### src/rtl/irq_unit.sv
// Shared cartridge IRQ generator: MMC3 A12 scanline counter, VRC4 prescaled/cycle
// counter and Sunsoft wide M2 down-counter behind one register write port.
module irq_unit #(
  parameter int COUNTER_WIDTH = 16,
  parameter int A12_FILTER    = 3,
  parameter bit MMC3_ALT      = 1'b0,
  parameter int VRC4_PRESCALE = 341
) (
  input  logic                     m2,
  input  logic                     rst_n,
  input  logic                     ppu_a12,
  input  logic [1:0]               mode,
  input  logic                     reg_we,
  input  logic [2:0]               reg_sel,
  input  logic [7:0]               reg_data,
  output logic                     irq,
  output logic [COUNTER_WIDTH-1:0] counter_out
);

  localparam int CW = COUNTER_WIDTH;
  // latch is kept at least 16 bits wide so the high-byte write is always a legal slice
  localparam int LW = (CW < 16) ? 16 : CW;
  localparam int PW = $clog2(VRC4_PRESCALE + 1);

  localparam logic [PW-1:0] PRESC_RELOAD = PW'(VRC4_PRESCALE);
  localparam logic [PW-1:0] PRESC_WRAP   = PW'(VRC4_PRESCALE - 3);
  localparam logic [PW-1:0] PRESC_STEP   = PW'(3);
  localparam logic [2:0]    FILTER_TH    = 3'(A12_FILTER);
  localparam logic [CW-1:0] LOW_MASK     = CW'(8'hFF);

  localparam logic [1:0] MODE_MMC3 = 2'd0;
  localparam logic [1:0] MODE_VRC4 = 2'd1;
  localparam logic [1:0] MODE_SUN  = 2'd2;
  localparam logic [1:0] MODE_OFF  = 2'd3;

  logic          a12_p0, a12_p1, a12_p2;
  logic [2:0]    low_cnt;
  logic [CW-1:0] counter, counter_n;
  logic [LW-1:0] latch, latch_n;
  logic [PW-1:0] presc, presc_n;
  logic          enable, enable_n;
  logic          enable_after_ack, enable_after_ack_n;
  logic          cycle_mode, cycle_mode_n;
  logic          count_en, count_en_n;
  logic          reload_flag, reload_flag_n;
  logic          pending_n;
  logic [1:0]    mode_q;

  logic          a12_event, mode_chg, load, set_pend, clr_pend, vrc_clk;
  logic [7:0]    old8, new8;

  function automatic logic [2:0] sat_inc3(input logic [2:0] v);
    return (v == 3'd7) ? v : v + 3'd1;
  endfunction

  // Replace the low byte only; modes 0/1 never touch the upper counter bits.
  function automatic logic [CW-1:0] merge8(input logic [CW-1:0] c, input logic [7:0] lo);
    return (c & ~LOW_MASK) | CW'(lo);
  endfunction

  assign a12_event   = a12_p1 & ~a12_p2 & (low_cnt >= FILTER_TH);
  assign mode_chg    = (mode != mode_q);
  assign counter_out = counter;

  always_comb begin
    latch_n            = latch;
    counter_n          = counter;
    presc_n            = presc;
    enable_n           = enable;
    enable_after_ack_n = enable_after_ack;
    cycle_mode_n       = cycle_mode;
    count_en_n         = count_en;
    reload_flag_n      = reload_flag;
    load               = 1'b0;
    set_pend           = 1'b0;
    clr_pend           = 1'b0;
    vrc_clk            = 1'b0;
    old8               = counter[7:0];
    new8               = 8'd0;

    // Counting first; a counter-loading write below overrides it on the same edge.
    if (!mode_chg) begin
      case (mode)
        MODE_MMC3: begin
          if (a12_event) begin
            if ((old8 == 8'd0) || reload_flag) begin
              new8          = latch[7:0];
              reload_flag_n = 1'b0;
            end else begin
              new8 = old8 - 8'd1;
            end
            counter_n = merge8(counter, new8);
            if ((new8 == 8'd0) && enable && (!MMC3_ALT || (old8 != 8'd0) || reload_flag))
              set_pend = 1'b1;
          end
        end
        MODE_VRC4: begin
          if (enable) begin
            if (cycle_mode) begin
              vrc_clk = 1'b1;
            end else if (presc < PRESC_STEP) begin
              presc_n = presc + PRESC_WRAP;
              vrc_clk = 1'b1;
            end else begin
              presc_n = presc - PRESC_STEP;
            end
            if (vrc_clk) begin
              if (old8 == 8'hFF) begin
                counter_n = merge8(counter, latch[7:0]);
                set_pend  = 1'b1;
              end else begin
                counter_n = merge8(counter, old8 + 8'd1);
              end
            end
          end
        end
        MODE_SUN: begin
          if (count_en) begin
            counter_n = counter - CW'(1);
            if ((counter == '0) && enable)
              set_pend = 1'b1;
          end
        end
        default: ;
      endcase
    end

    if (reg_we) begin
      case (reg_sel)
        3'd0: latch_n[7:0]  = reg_data;
        3'd1: latch_n[15:8] = reg_data;
        3'd2: begin
          enable_n           = reg_data[0];
          enable_after_ack_n = reg_data[1];
          cycle_mode_n       = reg_data[2];
          count_en_n         = reg_data[3];
          if (mode == MODE_VRC4) begin
            counter_n = merge8(counter, latch[7:0]);
            presc_n   = PRESC_RELOAD;
            clr_pend  = 1'b1;
            load      = 1'b1;
          end
        end
        3'd3: begin
          case (mode)
            MODE_MMC3: begin
              reload_flag_n = 1'b1;
              counter_n     = merge8(counter, 8'd0);
              load          = 1'b1;
            end
            MODE_VRC4: begin
              counter_n = merge8(counter, latch[7:0]);
              load      = 1'b1;
            end
            MODE_SUN: begin
              counter_n = latch[CW-1:0];
              load      = 1'b1;
            end
            default: ;
          endcase
        end
        3'd4: begin
          case (mode)
            MODE_MMC3: begin
              enable_n = 1'b0;
              clr_pend = 1'b1;
            end
            MODE_VRC4: begin
              enable_n = enable_after_ack;
              clr_pend = 1'b1;
            end
            MODE_SUN: clr_pend = 1'b1;
            default: ;
          endcase
        end
        3'd5: if (mode == MODE_MMC3) enable_n = 1'b1;
        default: ;
      endcase
    end

    if (load) set_pend = 1'b0;

    // A set on the same edge as an acknowledge wins so no interrupt is lost.
    pending_n = ~irq;
    if (clr_pend) pending_n = 1'b0;
    if (set_pend) pending_n = 1'b1;
    if (mode == MODE_OFF) pending_n = 1'b0;
    if (mode_chg) begin
      pending_n     = 1'b0;
      reload_flag_n = 1'b0;
      presc_n       = PRESC_RELOAD;
    end
  end

  always_ff @(posedge m2 or negedge rst_n) begin
    if (!rst_n) begin
      a12_p0           <= 1'b0;
      a12_p1           <= 1'b0;
      a12_p2           <= 1'b0;
      low_cnt          <= 3'd0;
      counter          <= '0;
      latch            <= '0;
      presc            <= PRESC_RELOAD;
      enable           <= 1'b0;
      enable_after_ack <= 1'b0;
      cycle_mode       <= 1'b0;
      count_en         <= 1'b0;
      reload_flag      <= 1'b0;
      mode_q           <= MODE_MMC3;
      irq              <= 1'b1;
    end else begin
      a12_p0           <= ppu_a12;
      a12_p1           <= a12_p0;
      a12_p2           <= a12_p1;
      low_cnt          <= a12_p1 ? 3'd0 : sat_inc3(low_cnt);
      counter          <= counter_n;
      latch            <= latch_n;
      presc            <= presc_n;
      enable           <= enable_n;
      enable_after_ack <= enable_after_ack_n;
      cycle_mode       <= cycle_mode_n;
      count_en         <= count_en_n;
      reload_flag      <= reload_flag_n;
      mode_q           <= mode;
      irq              <= ~pending_n;
    end
  end

endmodule
### config.mk
export PLATFORM = ihp-sg13g2
export DESIGN_NAME = irq_unit
export DESIGN_NICKNAME = d
export VERILOG_FILES = /design/src/rtl/irq_unit.sv
export SDC_FILE = /design/constraint.sdc
export NUM_CORES = 1
export LEC_CHECK = 0
export BUFFER_PORTS_ARGS = -buffer_cell sg13g2_buf_2
export CAP_MARGIN = 20
export CORE_AREA = 25 25 136 139
export CTS_BUF_LIST = sg13g2_buf_4
export CTS_CLUSTER_SIZE = 5
export DETAILED_ROUTE_END_ITERATION = 8
export DIE_AREA = 0 0 161 164
export PLACE_DENSITY = 0.8
export SYNTH_ARGS = -nofsm -noshare
export SYNTH_HDL_FRONTEND = slang
export SYNTH_SLANG_ARGS = --single-unit
### constraint.sdc
create_clock -name m2 -period 1.46 [get_ports m2]
set_input_delay 0.292 -clock m2 [delete_from_list [all_inputs] [get_ports m2]]
set_output_delay 0.292 -clock m2 [all_outputs]
set_load 0.02 [all_outputs]
### ihp-sg13g2_excerpts/config.mk
# Some lines of ihp-sg13g2/config.mk
# A value set with ?= is a default, which the design's own settings replace.
export DONT_USE_CELLS += \
sg13g2_lgcp_1 \
sg13g2_sighold \
sg13g2_slgcp_1 \
sg13g2_dfrbp_2
export MIN_ROUTING_LAYER    ?= Metal2
export MAX_ROUTING_LAYER    ?= Metal5
### ihp-sg13g2_excerpts/tech.lef
# Some lines of ihp-sg13g2/lef/sg13g2_tech.lef
LAYER Metal2
  TYPE ROUTING ;
  DIRECTION VERTICAL ;
  PITCH 0.48 ;
  WIDTH 0.20 ;
END Metal2
LAYER Metal3
  TYPE ROUTING ;
  DIRECTION HORIZONTAL ;
  PITCH 0.42 ;
  WIDTH 0.20 ;
END Metal3
LAYER Metal4
  TYPE ROUTING ;
  DIRECTION VERTICAL ;
  PITCH 0.48 ;
  WIDTH 0.20 ;
END Metal4
LAYER Metal5
  TYPE ROUTING ;
  DIRECTION HORIZONTAL ;
  PITCH 0.42 ;
  WIDTH 0.20 ;
END Metal5
# Some lines of ihp-sg13g2/lef/sg13g2_stdcell.lef
SITE CoreSite
  CLASS CORE ;
  SIZE 0.48 BY 3.78 ;
END CoreSite
### ihp-sg13g2_excerpts/setRC.tcl
# Some lines of ihp-sg13g2/setRC.tcl
# Resistance in kohm and capacitance in pF, per um of wire. Final timing uses extracted values instead.
set_layer_rc -layer Metal2 -resistance 2.53519E-03 -capacitance 1.69121E-04
set_layer_rc -layer Metal3 -resistance 1.54329E-03 -capacitance 1.82832E-04
set_layer_rc -layer Metal4 -resistance 6.31424E-04 -capacitance 1.66454E-04
set_layer_rc -layer Metal5 -resistance 6.84051E-04 -capacitance 8.57431E-05
set_wire_rc -signal -resistance 2.07259E-03 -capacitance 1.73072E-04
set_wire_rc -clock -resistance 2.48603E-03 -capacitance 1.44812E-04
### ihp-sg13g2_excerpts/cells.lib
/* An excerpt, not the whole library; the values are those that the flow read. Cells: for some kinds
   of gate, the type with the most instances after synthesis of the first run. Some cells of the
   worst setup path after synthesis of the first run are included. Delay tables are given for some
   arcs of that path, cut to the rows and columns near its slews and loads. Where several tables fit
   an arc's edges, the slowest sets its delay; tables that set no delay on this path are left out.
   Other cells, attributes and tables are omitted. */
/* ihp-sg13g2/lib/sg13g2_stdcell_typ_1p20V_25C.lib */
library (sg13g2_stdcell_typ_1p20V_25C) {
  delay_model : table_lookup;
  capacitive_load_unit (1,pf);
  leakage_power_unit : "1pW";
  time_unit : "1ns";
  voltage_unit : "1V";
  input_threshold_pct_fall : 50;
  input_threshold_pct_rise : 50;
  nom_temperature : 25;
  nom_voltage : 1.2;
  output_threshold_pct_fall : 50;
  output_threshold_pct_rise : 50;
  slew_lower_threshold_pct_fall : 20;
  slew_lower_threshold_pct_rise : 20;
  slew_upper_threshold_pct_fall : 80;
  slew_upper_threshold_pct_rise : 80;
  operating_conditions (sg13g2_stdcell_typ_1p20V_25C) {
    process : 1;
    temperature : 25;
    voltage : 1.2;
  }
  lu_table_template (TIMING_DELAY_7x7ds1) {
    variable_1 : input_net_transition;
    variable_2 : total_output_net_capacitance;
  }
  cell (sg13g2_a21o_1) {
    area : 12.7008;
    pin (X) {
      direction : "output";
      function : "((A1*A2)+B1)";
      timing () {
        related_pin : "A1";
        timing_sense : positive_unate;
        timing_type : combinational;
        when : "!B1";
        cell_rise (TIMING_DELAY_7x7ds1) {
          index_1 ("0.174, 0.3294");
          index_2 ("0.001, 0.0234");
          values ( \
            "0.142067, 0.214006", \
            "0.179515, 0.252822" \
          );
        }
      }
    }
    pin (A1) {
      direction : "input";
      capacitance : 0.00271758;
      rise_capacitance : 0.00270998;
      fall_capacitance : 0.00272519;
    }
    pin (A2) {
      direction : "input";
      capacitance : 0.00280734;
      rise_capacitance : 0.00285139;
      fall_capacitance : 0.00276328;
    }
    pin (B1) {
      direction : "input";
      capacitance : 0.00263163;
      rise_capacitance : 0.00269596;
      fall_capacitance : 0.00256731;
    }
  }
  cell (sg13g2_a21oi_1) {
    area : 9.072;
    cell_leakage_power : 114.477;
    pin (Y) {
      direction : "output";
      function : "!((A1*A2)+B1)";
    }
    pin (A1) {
      direction : "input";
      capacitance : 0.00301392;
      rise_capacitance : 0.00298592;
      fall_capacitance : 0.00304192;
    }
    pin (A2) {
      direction : "input";
      capacitance : 0.00304949;
      rise_capacitance : 0.00309582;
      fall_capacitance : 0.00300316;
    }
    pin (B1) {
      direction : "input";
      capacitance : 0.00287829;
      rise_capacitance : 0.0029488;
      fall_capacitance : 0.00280779;
    }
  }
  cell (sg13g2_buf_8) {
    area : 23.5872;
    pin (X) {
      direction : "output";
      function : "A";
      timing () {
        related_pin : "A";
        timing_sense : positive_unate;
        timing_type : combinational;
        cell_fall (TIMING_DELAY_7x7ds1) {
          index_1 ("0.0966, 0.174");
          index_2 ("0.001, 0.1872, 0.312");
          values ( \
            "0.100198, 0.166951, 0.202729", \
            "0.124937, 0.193854, 0.229647" \
          );
        }
      }
    }
    pin (A) {
      direction : "input";
      capacitance : 0.00856578;
      rise_capacitance : 0.00870885;
      fall_capacitance : 0.00842272;
    }
  }
  cell (sg13g2_dfrbpq_1) {
    area : 48.9888;
    cell_leakage_power : 510.516;
    pin (Q) {
      direction : "output";
      function : "IQ";
      timing () {
        related_pin : "CLK";
        timing_sense : non_unate;
        timing_type : rising_edge;
        cell_fall (TIMING_DELAY_7x7ds1) {
          index_1 ("0.0186, 0.0966, 0.174");
          index_2 ("0.0234, 0.039");
          values ( \
            "0.209118, 0.243731", \
            "0.246853, 0.281603", \
            "0.272107, 0.306819" \
          );
        }
      }
    }
    pin (CLK) {
      direction : "input";
      capacitance : 0.00276968;
      rise_capacitance : 0.00296935;
      fall_capacitance : 0.00253673;
    }
    pin (D) {
      direction : "input";
      capacitance : 0.00141962;
      rise_capacitance : 0.00140953;
      fall_capacitance : 0.00142972;
    }
    pin (RESET_B) {
      direction : "input";
      capacitance : 0.00508666;
      rise_capacitance : 0.00509659;
      fall_capacitance : 0.00507838;
    }
    ff (IQ,IQN) {
      clear : "RESET_B'";
      clocked_on : "CLK";
      next_state : "D";
    }
  }
  cell (sg13g2_mux2_1) {
    area : 18.144;
    pin (X) {
      direction : "output";
      function : "(!S*A0)+(S*A1)";
      timing () {
        related_pin : "S";
        timing_sense : negative_unate;
        timing_type : combinational;
        when : "(A0 * !A1)";
        cell_fall (TIMING_DELAY_7x7ds1) {
          index_1 ("0.0186, 0.0966");
          index_2 ("0.001, 0.0234");
          values ( \
            "0.138607, 0.204684", \
            "0.171992, 0.237997" \
          );
        }
      }
    }
    pin (A0) {
      direction : "input";
      capacitance : 0.00278055;
      rise_capacitance : 0.00282301;
      fall_capacitance : 0.00273808;
    }
    pin (A1) {
      direction : "input";
      capacitance : 0.00288461;
      rise_capacitance : 0.0029269;
      fall_capacitance : 0.00284232;
    }
    pin (S) {
      direction : "input";
      capacitance : 0.00505031;
      rise_capacitance : 0.00509659;
      fall_capacitance : 0.00500403;
    }
  }
  cell (sg13g2_nand2_1) {
    area : 7.2576;
    cell_leakage_power : 81.2456;
    pin (Y) {
      direction : "output";
      function : "!(A*B)";
    }
    pin (A) {
      direction : "input";
      capacitance : 0.00288593;
      rise_capacitance : 0.00292764;
      fall_capacitance : 0.00284422;
    }
    pin (B) {
      direction : "input";
      capacitance : 0.00297812;
      rise_capacitance : 0.00309603;
      fall_capacitance : 0.0028602;
    }
  }
  cell (sg13g2_nor2b_1) {
    area : 9.072;
    pin (Y) {
      direction : "output";
      function : "!(A+!B_N)";
      timing () {
        related_pin : "B_N";
        timing_sense : positive_unate;
        timing_type : combinational;
        cell_fall (TIMING_DELAY_7x7ds1) {
          index_1 ("0.0186, 0.0966");
          index_2 ("0.001, 0.0234, 0.039");
          values ( \
            "0.0589287, 0.112919, 0.147915", \
            "0.0923238, 0.147495, 0.182569" \
          );
        }
      }
    }
    pin (A) {
      direction : "input";
      capacitance : 0.00292348;
      rise_capacitance : 0.00299738;
      fall_capacitance : 0.00284958;
    }
    pin (B_N) {
      direction : "input";
      capacitance : 0.00226593;
      rise_capacitance : 0.00229613;
      fall_capacitance : 0.00223574;
    }
  }
  cell (sg13g2_o21ai_1) {
    area : 9.072;
    cell_leakage_power : 126.64;
    pin (Y) {
      direction : "output";
      function : "!((A1+A2)*B1)";
      timing () {
        related_pin : "A2";
        timing_sense : negative_unate;
        timing_type : combinational;
        cell_fall (TIMING_DELAY_7x7ds1) {
          index_1 ("0.0966, 0.174");
          index_2 ("0.001, 0.0234, 0.039");
          values ( \
            "0.0625656, 0.168741, 0.233757", \
            "0.0752713, 0.197652, 0.26575" \
          );
        }
      }
    }
    pin (A1) {
      direction : "input";
      capacitance : 0.00337155;
      rise_capacitance : 0.00346418;
      fall_capacitance : 0.00327892;
    }
    pin (A2) {
      direction : "input";
      capacitance : 0.0033406;
      rise_capacitance : 0.00352754;
      fall_capacitance : 0.00315366;
    }
    pin (B1) {
      direction : "input";
      capacitance : 0.00320963;
      rise_capacitance : 0.00329962;
      fall_capacitance : 0.00311964;
    }
  }
}
# Word level (Yosys, flattened, before mapping)
# Cells that the tools add are included.
# op_classes
magnitude_cmp	2
eq_ne	15
n_bitwise	8
n_reduce_logical	14
muxes	60
addsub	6
# op_table
op	count
2-to-1 mux 16 bit	8
case mux 16 bit (3 select lines)	2
2-to-1 mux 9 bit	8
bitwise OR 16 x 8 -> 16 bit	3
2-to-1 mux 8 bit	4
case mux 16 bit (2 select lines)	1
2-to-1 mux 1 bit	30
zero test 16 bit	1
zero test 8 bit	2
subtractor 16 x 1 -> 16 bit (second input constant)	1
adder 9 bit (second input constant)	1
== test 3 bit (second input constant)	3
less-than comparator 9 x 2 -> 1 bit (second input constant)	1
subtractor 9 x 2 -> 9 bit (second input constant)	1
adder 8 x 1 -> 8 bit (second input constant)	1
== test 8 bit (second input constant)	1
subtractor 8 x 1 -> 8 bit (second input constant)	1
== test 3 x 2 -> 1 bit (second input constant)	2
2-to-1 mux 3 bit	2
!= test 3 bit (second input constant)	2
case mux 1 bit (2 select lines)	3
case mux 1 bit (3 select lines)	2
AND reduction 2 bit	3
== test 2 bit (second input constant)	2
other kinds (15)	20
# totals
output_inout_bits	17
word_cells	121
input_bits	17
ff_bits	55

# Longest topological paths before layout
# Gate-level depths: netlist of the first run.
# depth
word_depth	17
mapped_depth	8
mapped_depth_nobuf	6

# Worst setup path after synthesis of the first run
# Ideal clock, no wire load.
# synth_path
kind	reg2reg
from	register counter[1] (netlist: counter_out[1])
to	register counter[1] (netlist: counter_out[1])
t_required_ps	1337
arrival_ps	1230
setup_ps	123
slack_ps	107
n_path_buf	2
stages_incl_launch_ff	9
period_less_slack_ps	1353
path_cell_list	dfrbpq_1 > buf_8 > nor4_1 > a21o_1 > buf_2 > mux2_1 > nor2b_1 > nor4_1 > o21ai_1
# synth_via
elab_chain_len	13
word_cells_on_any_way	23
classes_between	add/sub (3); eq/ne (1); mux (15); bitwise (2); reduce/logical (2)
# synth_lines
element	line_no	text
start: declaration	38	logic [CW-1:0] counter, counter_n;
start signal: assignment	216	counter <= counter_n;
branches (longest 9 deep; another with subtractor 8 x 1 -> 8 bit)	--	
2-to-1 mux 16 bit (*)	82	if (!mode_chg) begin
case mux 16 bit (3 select lines) / 2-to-1 mux 16 bit (equally long branches)	145, 137	
case mux 16 bit (2 select lines)	129	case (reg_sel)
2-to-1 mux 16 bit (*)	128	if (reg_we) begin
named net counter_n[1]	38	
# Mark *: on every way through the listed nets, which the timed path passes. The select of a mux whose other input is x is not followed.
# A chain may end at the register's enable or synchronous reset.

# Final worst setup path of the first run
# layout_path
from	register presc[7]
to	register counter[3] (netlist: counter_out[3])
# layout_via
elab_chain_len	13
word_cells_on_any_way	14
classes_between	order compare (1); mux (13)
# layout_lines
element	line_no	text
start: declaration	40	logic [PW-1:0] presc, presc_n;
start signal: assignment	218	presc <= presc_n;
less-than comparator 9 x 2 -> 1 bit (*)	101	end else if (presc < PRESC_STEP) begin
2-to-1 mux 1 bit (*)	101	
2-to-1 mux 1 bit (*)	99	if (cycle_mode) begin
2-to-1 mux 1 bit (*)	98	if (enable) begin
2-to-1 mux 1 bit (*)	83	case (mode)
2-to-1 mux 1 bit (*)	82	
2-to-1 mux 16 bit (*)	107	if (vrc_clk) begin
2-to-1 mux 16 bit (*)	98	
case mux 16 bit (3 select lines) (*)	83	
2-to-1 mux 16 bit (*)	82	
case mux 16 bit (3 select lines) / 2-to-1 mux 16 bit (equally long branches)	145, 137	
case mux 16 bit (2 select lines)	129	
2-to-1 mux 16 bit (*)	128	
named net counter_n[3]	38	
# Mark *: on every way through the listed nets, which the timed path passes. The rest lies on a longest branch. The select of a mux whose other input is x is not followed.

# The excerpt's cells in the synthesized netlist of the first run
# synth_cell_usage
cell	count	area_um2
dfrbpq_1	55	2694.4
o21ai_1	46	417.3
nand2_1	38	275.8
a21oi_1	36	326.6
mux2_1	29	526.2
nor2b_1	16	145.2
a21o_1	9	114.3
buf_8	5	117.9
other types (31)	261	2579.3
total	495	7197.0

# Worst setup path after synthesis of the first run, arc by arc
# Ideal clock, no wire load.
# synth_launch
kind	reg2reg
launch_clk_at_ns	0.0000
# synth_arcs
cell	pins	edge_in_out	input_transition_ns	output_load_pF	arc_delay_ns	out_arrival_ns
dfrbpq_1	CLK -> Q	rise -> fall	0.0000	0.0342	0.2242	0.2242
buf_8	A -> X	fall -> fall	0.1109	0.0291	0.1149	0.3391
nor4_1	A -> Y	fall -> rise	0.0296	0.0112	0.2405	0.5796
a21o_1	A1 -> X	rise -> rise	0.2498	0.0027	0.1657	0.7454
buf_2	A -> X	rise -> rise	0.0336	0.0166	0.0873	0.8326
mux2_1	S -> X	rise -> fall	0.0459	0.0022	0.1539	0.9865
nor2b_1	B_N -> Y	fall -> fall	0.0342	0.0027	0.0698	1.0564
nor4_1	D -> Y	fall -> rise	0.0267	0.0035	0.1042	1.1606
o21ai_1	A2 -> Y	rise -> fall	0.1240	0.0014	0.0692	1.2298
# synth_path_end
arrival_ns	1.2298
t_required_ns	1.3365
slack_ns	0.1067

==> qor.csv, run 1 <==
stage;metric;value;unit
clock_network;cts-root-buf;buf_4;
global_routing;grt_pass1_wl;25500;um
timing;worstMarginPinSlew;0.292;ns
finish;final_cell_mix;buf_1 (64), dfrbpq_1 (54), buf_2 (51);
timing;setup_viol;0;
timing;setup_tns;0;ns
drt;wl;16300;um
global_routing;grt_max_degree;9;
finish;finalInstanceArea;7920;um2
finish;final_nets;599;
clock_network;clk_pin_slew;0.06;ns
synth;yosysSeqAreaShare;37.4;%
power_and_ir_drop;p_leak;300;nW
synth;synthesis.nets;512;
floorplan;initial_utilization;59.5;%
drt;drt_iter0_drc;482;
drt;wl_per_cell;28.0;um
placement;gp_congestion;0.502;
worst_setup_path;crit_family;simple AND/OR/NAND/NOR gates;
status;status;finished clean;
timing;maxSlewHeadroom;88.4;%
worst_setup_path;cp_slowest_cell;nor4_2;
placement;place_hpwl;12700;um
drt;ant_nets;0;
finish;final_common_cell;buf_1;
floorplan;design.die.area;26400;um2
synth;syn-cell-area;7200;um2
worst_setup_path;endpoint_kind;register;
global_routing;grt_usage;8.27;%
worst_setup_path;cp_num_buf_inv;2;
floorplan;die_x;161;um
global_routing;overflow;0;
timing;finalCritPeriodShare;96.6;%
drt;vias;4205;
clock_network;clk_path_buf_depth;2;
worst_setup_path;max_stage_delay;0.24;ns
timing;drv_fanout;0;
hold_path;hold_path.class;input pin to register;
synth;synthCells;495;
finish;diodes;0;
drt;vias_per_cell;7.24;
timing;finClkSkew;0.0118;ns
worst_setup_path;crit_top_cell;nand4_1;
timing;hold_violations;0;
run;max_cap_viol_count;0;
clock_network;cts_made_buffers;9;
power_and_ir_drop;ir_drop;9.21;mV
timing;fin_crit;1.41;ns
floorplan;core;12100;um2
placement;io_buffers;33;
finish;syn_to_final_growth;10.0;%
drt;drc;0;
finish;drive_above_1_share;14.8;%
synth;yosysWarningCount;1;
worst_setup_path;critPathMaxFanout;6;
clock_network;cts_max_level;3;
floorplan;io_pins;34;
power_and_ir_drop;power_density;546;nW/um2
worst_setup_path;critPathRequiredTime;1.56;ns
worst_setup_path;cp.arrival;1.51;ns
worst_setup_path;crit_type;register to register;
floorplan;num_rows;29;
clock_network;holdBufCountCts;0;
timing;slew_violations;0;
synth;synth_ff_type;dfrbpq_1;
clock_network;cts_tree;built;
global_routing;antenna_found_initial;0;
clock_network;clk_latency;0.24;ns
global_routing;grt_pass1_vias;4062;
worst_setup_path;start_kind;register;
worst_setup_path;crit_chain;nand3b_1 -> nor4_2 -> o21ai_1 -> buf_4 -> buf_1 -> or4_1 -> nand4_1 -> nand4_1;
drt;firstDrtPassIters;5;
floorplan;nWellTaps;0;
synth;synth_seq_cells;55;
timing;fmax;709;MHz
floorplan;die_h;164;um
clock_network;cts_sinks;55;
placement;placed_area;7690;um2
finish;fillers;622;
synth;ys_types;39;
synth;avgSynthCellArea;14.5;um2
## metrics by stage
stage          power [mW]  hold slack [ns]  setup WS (ns)  utilization (%)  cells
2_1_floorplan        3.37            0.184          0.107                -    495
3_3_place_gp         3.71            0.185         0.0465             63.6    568
3_5_place_dp         3.73            0.190        0.00831             63.6    568
4_1_cts              4.28            0.123         0.0124             64.7    578
5_1_grt              4.53            0.101        -0.0274             65.4    581
6_report             4.33            0.136         0.0494             65.4    581
## layout make-up
cell class                      instances  area, um2  share of cell area [%]
Clock inverter                          1       5.44                  0.0687
Timing Repair Buffer                  119        994                    12.6
Sequential cell                        55       2700                    34.1
Inverter                               21        116                    1.47
Clock buffer                            9        131                    1.65
Multi-Input combinational cell        376       3980                    50.2
## sequential cells by signal (all words and copies together), names as in the netlist
signal and flops:
mode_q 2, cycle_mode 1, counter_out 16, count_en 1
a12_p1 1, enable_after_ack 1, a12_p2 1, low_cnt 3
reload_flag 1, irq 1, enable 1, latch 16
a12_p0 1, presc 9
## routing by layer
| layer | wire, um | track usage (%) |
|---|---|---|
| Metal3 | 7500 | 13.3 |
| Metal4 | 1220 | 0.435 |
| Metal5 | 87 | 0.120 |
| Metal2 | 7460 | 20.1 |
## cell families (layout without fill, tap and decap cells)
group                     Yosys count  count (layout)  share of synthesized area (%)
xor gates and xnor gates            7               7                           1.41
buffers and inverters              64             150                           8.02
and+or+nand+nor                   218             218                           28.7
DFF                                55              55                           37.4
muxes                              29              29                           7.31
AOI/OAI and AO/OA                 122             122                           17.2
## worst paths after layout
path                                     from                        to  slack [ns]  cells past startpoint
min reg2reg                  a12_p0$_DFF_PN0_          a12_p1$_DFF_PN0_        0.21                      0
min                                   ppu_a12          a12_p0$_DFF_PN0_        0.14                      1
min in group asynchronous               rst_n      latch[1]$_DFFE_PN0P_        0.30                      1
max in group asynchronous               rst_n          a12_p1$_DFF_PN0_        0.75                      3
max reg2reg                presc[7]$_DFF_PN0_  counter_out[3]$_DFF_PN0_        0.05                      8
max                        presc[7]$_DFF_PN0_  counter_out[3]$_DFF_PN0_        0.05                      8
## Yosys cell counts (13+ instances only)
cell type / number / share of area [%]
dfrbpq_1: 55 / 37
o21ai_1: 46 / 5.8
nand2_1: 38 / 3.8
a21oi_1: 36 / 4.5
nor2_1: 35 / 3.5
mux2_1: 29 / 7.3
nand3_1: 24 / 3.0
buf_1: 22 / 2.2
nor3_1: 21 / 2.6
a22oi_1: 20 / 3.0
inv_1: 20 / 1.5
nor2b_1: 16 / 2.0
nand4_1: 13 / 2.0
## repair_timing
action                                  CTS  global route
resized for setup                         0            10
setup buffers                             0             3
endpoints found under the setup margin    0            13
## power by group
part	internal (mW)	switching, mW
registers	2.34	0.205
clock network	0.230	0.323
logic	0.513	0.718
total	3.08	1.25
(Power assumes the default switching activity.)
==> run 2, diff against run 1 <==
--- a/config.mk
+++ b/config.mk
@@ -13,6 +13,7 @@
 export DETAILED_ROUTE_END_ITERATION = 8
 export DIE_AREA = 0 0 161 164
 export PLACE_DENSITY = 0.8
+export SETUP_SLACK_MARGIN = 0.2
 export SYNTH_ARGS = -nofsm -noshare
 export SYNTH_HDL_FRONTEND = slang
 export SYNTH_SLANG_ARGS = --single-unit
==> qor.csv, run 2 (synthesized netlist as in run 1, its figures left out) <==
stage;metric;value;unit;change
worst_setup_path;crit_type;register to register;;
finish;drive_above_1_share;19.5;%;+4.7 points
clock_network;cts_sinks;55;;unchanged
global_routing;grt_pass1_wl;25300;um;-0.54%
clock_network;holdBufCountCts;0;;unchanged
placement;placed_area;7680;um2;-0.19%
timing;maxSlewHeadroom;89.2;%;+0.80 points
power_and_ir_drop;power_density;539;nW/um2;-1.4%
clock_network;cts_max_level;3;;unchanged
clock_network;cts_tree;built;;
finish;multi_input_area;4080;um2;+2.7%
timing;finalCritPeriodShare;89.5;%;-7.1 points
power_and_ir_drop;p_leak;281;nW;-6.4%
timing;fmax;765;MHz;+7.9%
drt;wl_metal4;1440;um;+18%
drt;drt_iter0_drc;469;;-2.7%
finish;syn_to_final_growth;16.3;%;
status;status;finished clean;;
timing;fin_hold_ws;0.140;ns;+0.00463 ns
timing;finClkSkew;0.0117;ns;-0.0000848 ns
finish;finalInstanceArea;8370;um2;+5.7%
worst_setup_path;critPathMaxFanout;8;;+2
clock_network;clk_path_buf_depth;2;;unchanged
run;max_cap_viol_count;0;;unchanged
global_routing;antenna_found_initial;0;;unchanged
hold_path;holdPathStages;1;;unchanged
placement;io_buffers;33;;unchanged
timing;slew_violations;0;;unchanged
drt;wl;17000;um;+4.5%
timing;worstMarginPinSlew;0.272;ns;-0.0200 ns
drt;ant_nets;0;;unchanged
floorplan;initial_utilization;59.5;%;unchanged
timing;drv_fanout;0;;unchanged
hold_path;hold_path.class;input pin to register;;
worst_setup_path;cp.arrival;1.42;ns;-0.09 ns
finish;diodes;0;;unchanged
floorplan;core;12100;um2;unchanged
worst_setup_path;crit_top_cell;nor4_2;;
finish;final-seq-area;2720;um2;+0.81%
floorplan;num_rows;29;;unchanged
global_routing;grt_usage;8.27;%;about the same
floorplan;io_pins;34;;unchanged
floorplan;nWellTaps;0;;unchanged
global_routing;grt_max_degree;9;;unchanged
placement;place_hpwl;12400;um;-2.6%
drt;wl_metal2;7830;um;+5.0%
placement;gp_congestion;0.514;;+2.3%
power_and_ir_drop;ir_drop;6.18;mV;-33%
timing;hold_violations;0;;unchanged
floorplan;die_x;161;um;unchanged
finish;fillers;583;;-6.3%
finish;final_common_cell;buf_1;;
timing;setup_viol;0;;unchanged
floorplan;die_h;164;um;unchanged
worst_setup_path;crit_chain;buf_1 -> nand2_2 -> nor4_2 -> buf_4 -> a21oi_1 -> a221oi_1 -> nor4_2 -> o21ai_1;;
drt;drc;0;;unchanged
timing;setup_tns;0;ns;unchanged
global_routing;overflow;0;;unchanged
worst_setup_path;max_stage_delay;0.26;ns;+0.02 ns
finish;finalNonFillerCells;620;;+6.7%
worst_setup_path;endpoint_kind;register;;
placement;dp.cells;565;;-0.53%
timing;rsz0062_at_grt;yes;;
finish;final_cell_mix;buf_1 (101), buf_2 (49), o21ai_1 (46);;
timing;fin_crit;1.31;ns;-0.104 ns
drt;wl_per_cell;27.4;um;-2.1%
clock_network;cts_made_buffers;9;;unchanged
floorplan;design.die.area;26400;um2;unchanged
drt;vias_per_cell;7.05;;-2.7%
drt;firstDrtPassIters;4;;-1
worst_setup_path;start_kind;register;;
clock_network;cts-root-buf;buf_4;;
finish;final_nets;638;;+6.5%
drt;vias;4368;;+3.9%
drt;route.metal3.wl;7680;um;+2.5%
clock_network;clk_pin_slew;0.05;ns;about the same
global_routing;grt_pass1_vias;4021;;-1.0%
worst_setup_path;cp_slowest_cell;dfrbpq_2;;
clock_network;clk_latency;0.24;ns;about the same
worst_setup_path;critPathRequiredTime;1.58;ns;+0.02 ns
worst_setup_path;reg2regPathDepth;8;;unchanged
[run 2: worst paths after layout]
| kind | startpoint | end | slack [ns] |
|---|---|---|---|
| worst min register to register | a12_p0$_DFF_PN0_ | a12_p1$_DFF_PN0_ | 0.20 |
| min in group asynchronous | rst_n | enable$_DFFE_PN0P_ | 0.30 |
| worst min-delay path | ppu_a12 | a12_p0$_DFF_PN0_ | 0.14 |
| max in group asynchronous | rst_n | a12_p0$_DFF_PN0_ | 0.77 |
| worst max-delay path | counter_out[3]$_DFF_PN0_ | counter_out[1]$_DFF_PN0_ | 0.15 |
| worst max register to register | counter_out[3]$_DFF_PN0_ | counter_out[1]$_DFF_PN0_ | 0.15 |
[run 2: report_power, final]
part / switching [mW] / total, mW / internal, mW
Sequential: 0.227 / 2.58 / 2.35
Clock: 0.324 / 0.554 / 0.230
Combinational: 0.774 / 1.38 / 0.603
Total: 1.32 / 4.51 / 3.19
[run 2: layer usage]
| metal | track usage, % | part of all wire, % | vias to the layer above |
|---|---|---|---|
| Metal1 | - | - | 2062 |
| Metal2 | 20.1 | 46 | 2012 |
| Metal3 | 13.5 | 45 | 290 |
| Metal4 | 0.226 | 8.5 | 4 |
| Metal5 | 0.0934 | 0.21 | - |
[run 2: final cells by class]
type / count / area share [%]
multi-input combinational: 376 / 48.8
sequential: 55 / 32.5
timing repair buffer: 158 / 15.7
clock buffer: 9 / 1.56
inverter: 21 / 1.47
clock inverter: 1 / 0.0650
[run 2: repair_timing]
item                       CTS  global route
pin swaps                    8            30
setup buffers                5            40
setup endpoints to repair   18            21
resized for setup           20            30
[run 2: critical path, delay by kind of cell, from the launching register on]
kind | cells | cell delay, ns
flip-flops | 1 | 0.26
AND/OR/NAND/NOR | 3 | 0.30
buffers and inverters | 2 | 0.26
AO/OA/AOI/OAI | 3 | 0.35
[run 2: per-stage QoR]
stage	utilization [%]	worst slack, ns	power [mW]
floorplan	-	0.189	3.38
global placement	63.5	0.00519	3.71
detailed placement	63.5	0.00853	3.74
CTS	65.6	0.200	4.33
global route	69.2	0.0746	4.72
finish	69.2	0.153	4.51
==> run 3, diff against run 2 <==
--- a/config.mk
+++ b/config.mk
@@ -5,14 +5,15 @@
 export SDC_FILE = /design/constraint.sdc
 export NUM_CORES = 1
 export LEC_CHECK = 0
+export ABC_AREA = 1
 export BUFFER_PORTS_ARGS = -buffer_cell sg13g2_buf_2
 export CAP_MARGIN = 20
-export CORE_AREA = 25 25 136 139
+export CORE_AREA = 25 25 133 136
 export CTS_BUF_LIST = sg13g2_buf_4
 export CTS_CLUSTER_SIZE = 5
 export DETAILED_ROUTE_END_ITERATION = 8
-export DIE_AREA = 0 0 161 164
-export PLACE_DENSITY = 0.8
+export DIE_AREA = 0 0 158 161
+export PLACE_DENSITY = 0.81
 export SETUP_SLACK_MARGIN = 0.2
 export SYNTH_ARGS = -nofsm -noshare
 export SYNTH_HDL_FRONTEND = slang
==> qor.csv, run 3 <==
stage;metric;value;unit;change
status;status;finished with violations;;
status;violations;setup timing;;
worst_setup_path;start_kind;register;;
timing;fin_crit;1.50;ns;+0.196 ns
synth;syn-cell-area;6860;um2;-4.7%
worst_setup_path;max_stage_delay;0.21;ns;-0.05 ns
worst_setup_path;critPathRequiredTime;1.58;ns;about the same
global_routing;overflow;0;;unchanged
finish;drive_above_1_share;20.6;%;+1.1 points
worst_setup_path;crit_chain;nor2_2 -> nand3_1 -> nor2b_1 -> nand3_1 -> buf_4 -> inv_2 -> nand2_2 -> nor2_2 -> nand3_1 -> inv_1 -> nand3b_1 -> buf_1 -> a21oi_1 -> nand3b_1;;
drt;wl;16300;um;-3.9%
clock_network;cts_max_level;3;;unchanged
floorplan;initial_utilization;60.3;%;+0.82 points
timing;rsz0062_at_grt;yes;;
floorplan;io_pins;34;;unchanged
synth;synth_top_area_cell;dfrbpq_1;;
hold_path;worst_hold_startpoint;ppu_a12;;
global_routing;grt_max_degree;9;;unchanged
timing;maxSlewHeadroom;89.6;%;+0.44 points
power_and_ir_drop;power_density;548;nW/um2;+1.7%
drt;drc;0;;unchanged
timing;hold_violations;0;;unchanged
worst_setup_path;crit_start;counter_out[1]$_DFF_PN0_;;
global_routing;grt_usage;8.65;%;+0.38 points
floorplan;nWellTaps;0;;unchanged
synth;avgSynthCellArea;12.6;um2;-13%
drt;firstDrtPassIters;4;;unchanged
synth;synth_seq_cells;55;;unchanged
synth;yosysWarningCount;1;;unchanged
synth;synthCells;545;;+10%
power_and_ir_drop;total_power;4.49;mW;-0.48%
worst_setup_path;cp.arrival;1.63;ns;+0.21 ns
clock_network;cts_tree;built;;
placement;gp_congestion;0.510;;-0.82%
synth;yosysSeqAreaShare;39.3;%;+1.8 points
timing;setup_ws;-0.0426;ns;-0.196 ns
finish;diodes;0;;unchanged
hold_path;hold_path.class;input pin to register;;
worst_setup_path;endpoint_kind;register;;
run;max_cap_viol_count;0;;unchanged
synth;ys_types;30;;-23%
timing;setup_tns;-0.228;ns;-0.228 ns
worst_setup_path;cp_num_buf_inv;4;;+2
power_and_ir_drop;p_leak;240;nW;-15%
timing;finClkSkew;0.0151;ns;+0.00340 ns
clock_network;cts-root-buf;buf_4;;
floorplan;die_h;161;um;-1.8%
timing;worstMarginPinSlew;0.261;ns;-0.0110 ns
clock_network;clk_pin_slew;0.06;ns;about the same
finish;final_cell_mix;nand2_1 (100), buf_1 (100), inv_1 (65);;
synth;yosysMostFrequentCell;nand2_1;;
clock_network;cts_made_buffers;9;;unchanged
global_routing;grt_pass1_vias;4028;;+0.17%
synth;synth_commonest_cells;nand2_1 (118), inv_1 (66), o21ai_1 (58);;
worst_setup_path;reg2regPathDepth;14;;+6
placement;io_buffers;33;;unchanged
drt;drt_iter0_drc;399;;-15%
placement;place_hpwl;12300;um;-0.69%
floorplan;die_x;158;um;-1.9%
worst_setup_path;rrSetupSlack;-0.04;ns;-0.20 ns
timing;setup_viol;10;;+10
worst_setup_path;crit_family;simple AND/OR/NAND/NOR gates;;
synth;netlist.area_leader.share;39.3;%;+1.8 points
synth;synth_ff_type;dfrbpq_1;;
floorplan;core;11400;um2;-6.0%
finish;syn_to_final_growth;19.4;%;
clock_network;clk_path_buf_depth;2;;unchanged
floorplan;num_rows;28;;-3.4%
clock_network;clk_latency;0.25;ns;about the same
worst_setup_path;reg2reg_from;counter_out[1]$_DFF_PN0_;;
hold_path;hold_end;a12_p0$_DFF_PN0_;;
hold_path;holdPathStages;1;;unchanged
drt;vias;4298;;-1.6%
worst_setup_path;r2r-end;counter_out[14]$_DFFE_PN0P_;;
worst_setup_path;crit_top_cell;nand3_1;;
worst_setup_path;critPathMaxFanout;5;;-3
drt;ant_nets;0;;unchanged
global_routing;grt_pass1_wl;25300;um;about the same
power_and_ir_drop;ir_drop;10.9;mV;+77%
timing;finalCritPeriodShare;103;%;+13 points
finish;final_nets;701;;+9.9%
worst_setup_path;crit_type;register to register;;
timing;fin_hold_ws;0.139;ns;-0.00152 ns
timing;drv_fanout;0;;unchanged
drt;wl_per_cell;23.7;um;-13%
finish;fin_util;72.0;%;+2.8 points
clock_network;cts_sinks;55;;unchanged
synth;synth.area.top_cells;dfrbpq_1 (39%), nand2_1 (12%), o21ai_1 (7.7%), inv_1 (5.2%), a21oi_1 (5.2%);;
synth;synthesis.nets;562;;+9.8%
timing;slew_violations;0;;unchanged
drt;vias_per_cell;6.25;;-11%
timing;fmax;665;MHz;-13%
worst_setup_path;cp_slowest_cell;dfrbpq_2;;
floorplan;design.die.area;25400;um2;-3.7%
global_routing;antenna_found_initial;0;;unchanged
==> run 3: cell type report <==
type,count,area [um2]
fill,567,3180
inverter,70,408
clock inverter,6,32.7
timing repair buffer,156,1270
clock buffer,9,131
sequential,55,2700
multi-input combinational,392,3650
==> run 3: metrics by stage <==
stage | area [um2] | setup slack, ns | std cells
finish | 8200 | -0.0426 | 688
global route | 8200 | -0.155 | 688
CTS | 7960 | 0.0106 | 677
detailed placement | 7510 | -0.109 | 632
global placement | 7510 | -0.0622 | 632
floorplan | 6940 | 0.00514 | 545
==> run 3: worst max path at each step <==
stage | end | cells after the start
6_report | counter_out[14]$_DFFE_PN0P_ | 14
5_1_grt | presc[8]$_DFF_PN1_ | 13
4_1_cts | counter_out[1]$_DFF_PN0_ | 10
3_5_place_dp | counter_out[6]$_DFF_PN0_ | 15
3_3_place_gp | counter_out[6]$_DFF_PN0_ | 15
2_1_floorplan | counter_out[15]$_DFFE_PN0P_ | 15
==> run 3: logic make-up after synthesis <==
family	synth area share, %
XOR/XNOR	1.69
buffers and inverters	10.2
multiplexers	0.264
AO/OA/AOI/OAI	17.3
AND/OR/NAND/NOR	31.2
flip-flops	39.3
==> run 3: layer usage <==
layer	wire length (um)	up-vias	share of wire, %	track usage (%)
Metal5	62	-	0.38	0
Metal4	1480	9	9.1	0.564
Metal3	7030	245	43	13.7
Metal2	7750	1919	47	21.1
Metal1	-	2125	-	-
==> run 3: what timing repair did <==
| action | in CTS | in global routing |
|---|---|---|
| pin swaps | 22 | 21 |
| setup endpoints to repair | 17 | 25 |
| resized for setup | 19 | 37 |
| setup buffers | 30 | 11 |
| hold buffers | 0 | 0 |
==> run 3: power by group <==
group          switching [mW]  internal [mW]  total, mW
Sequential              0.162           2.35       2.51
Clock                   0.351          0.241      0.591
Combinational           0.850          0.537       1.39
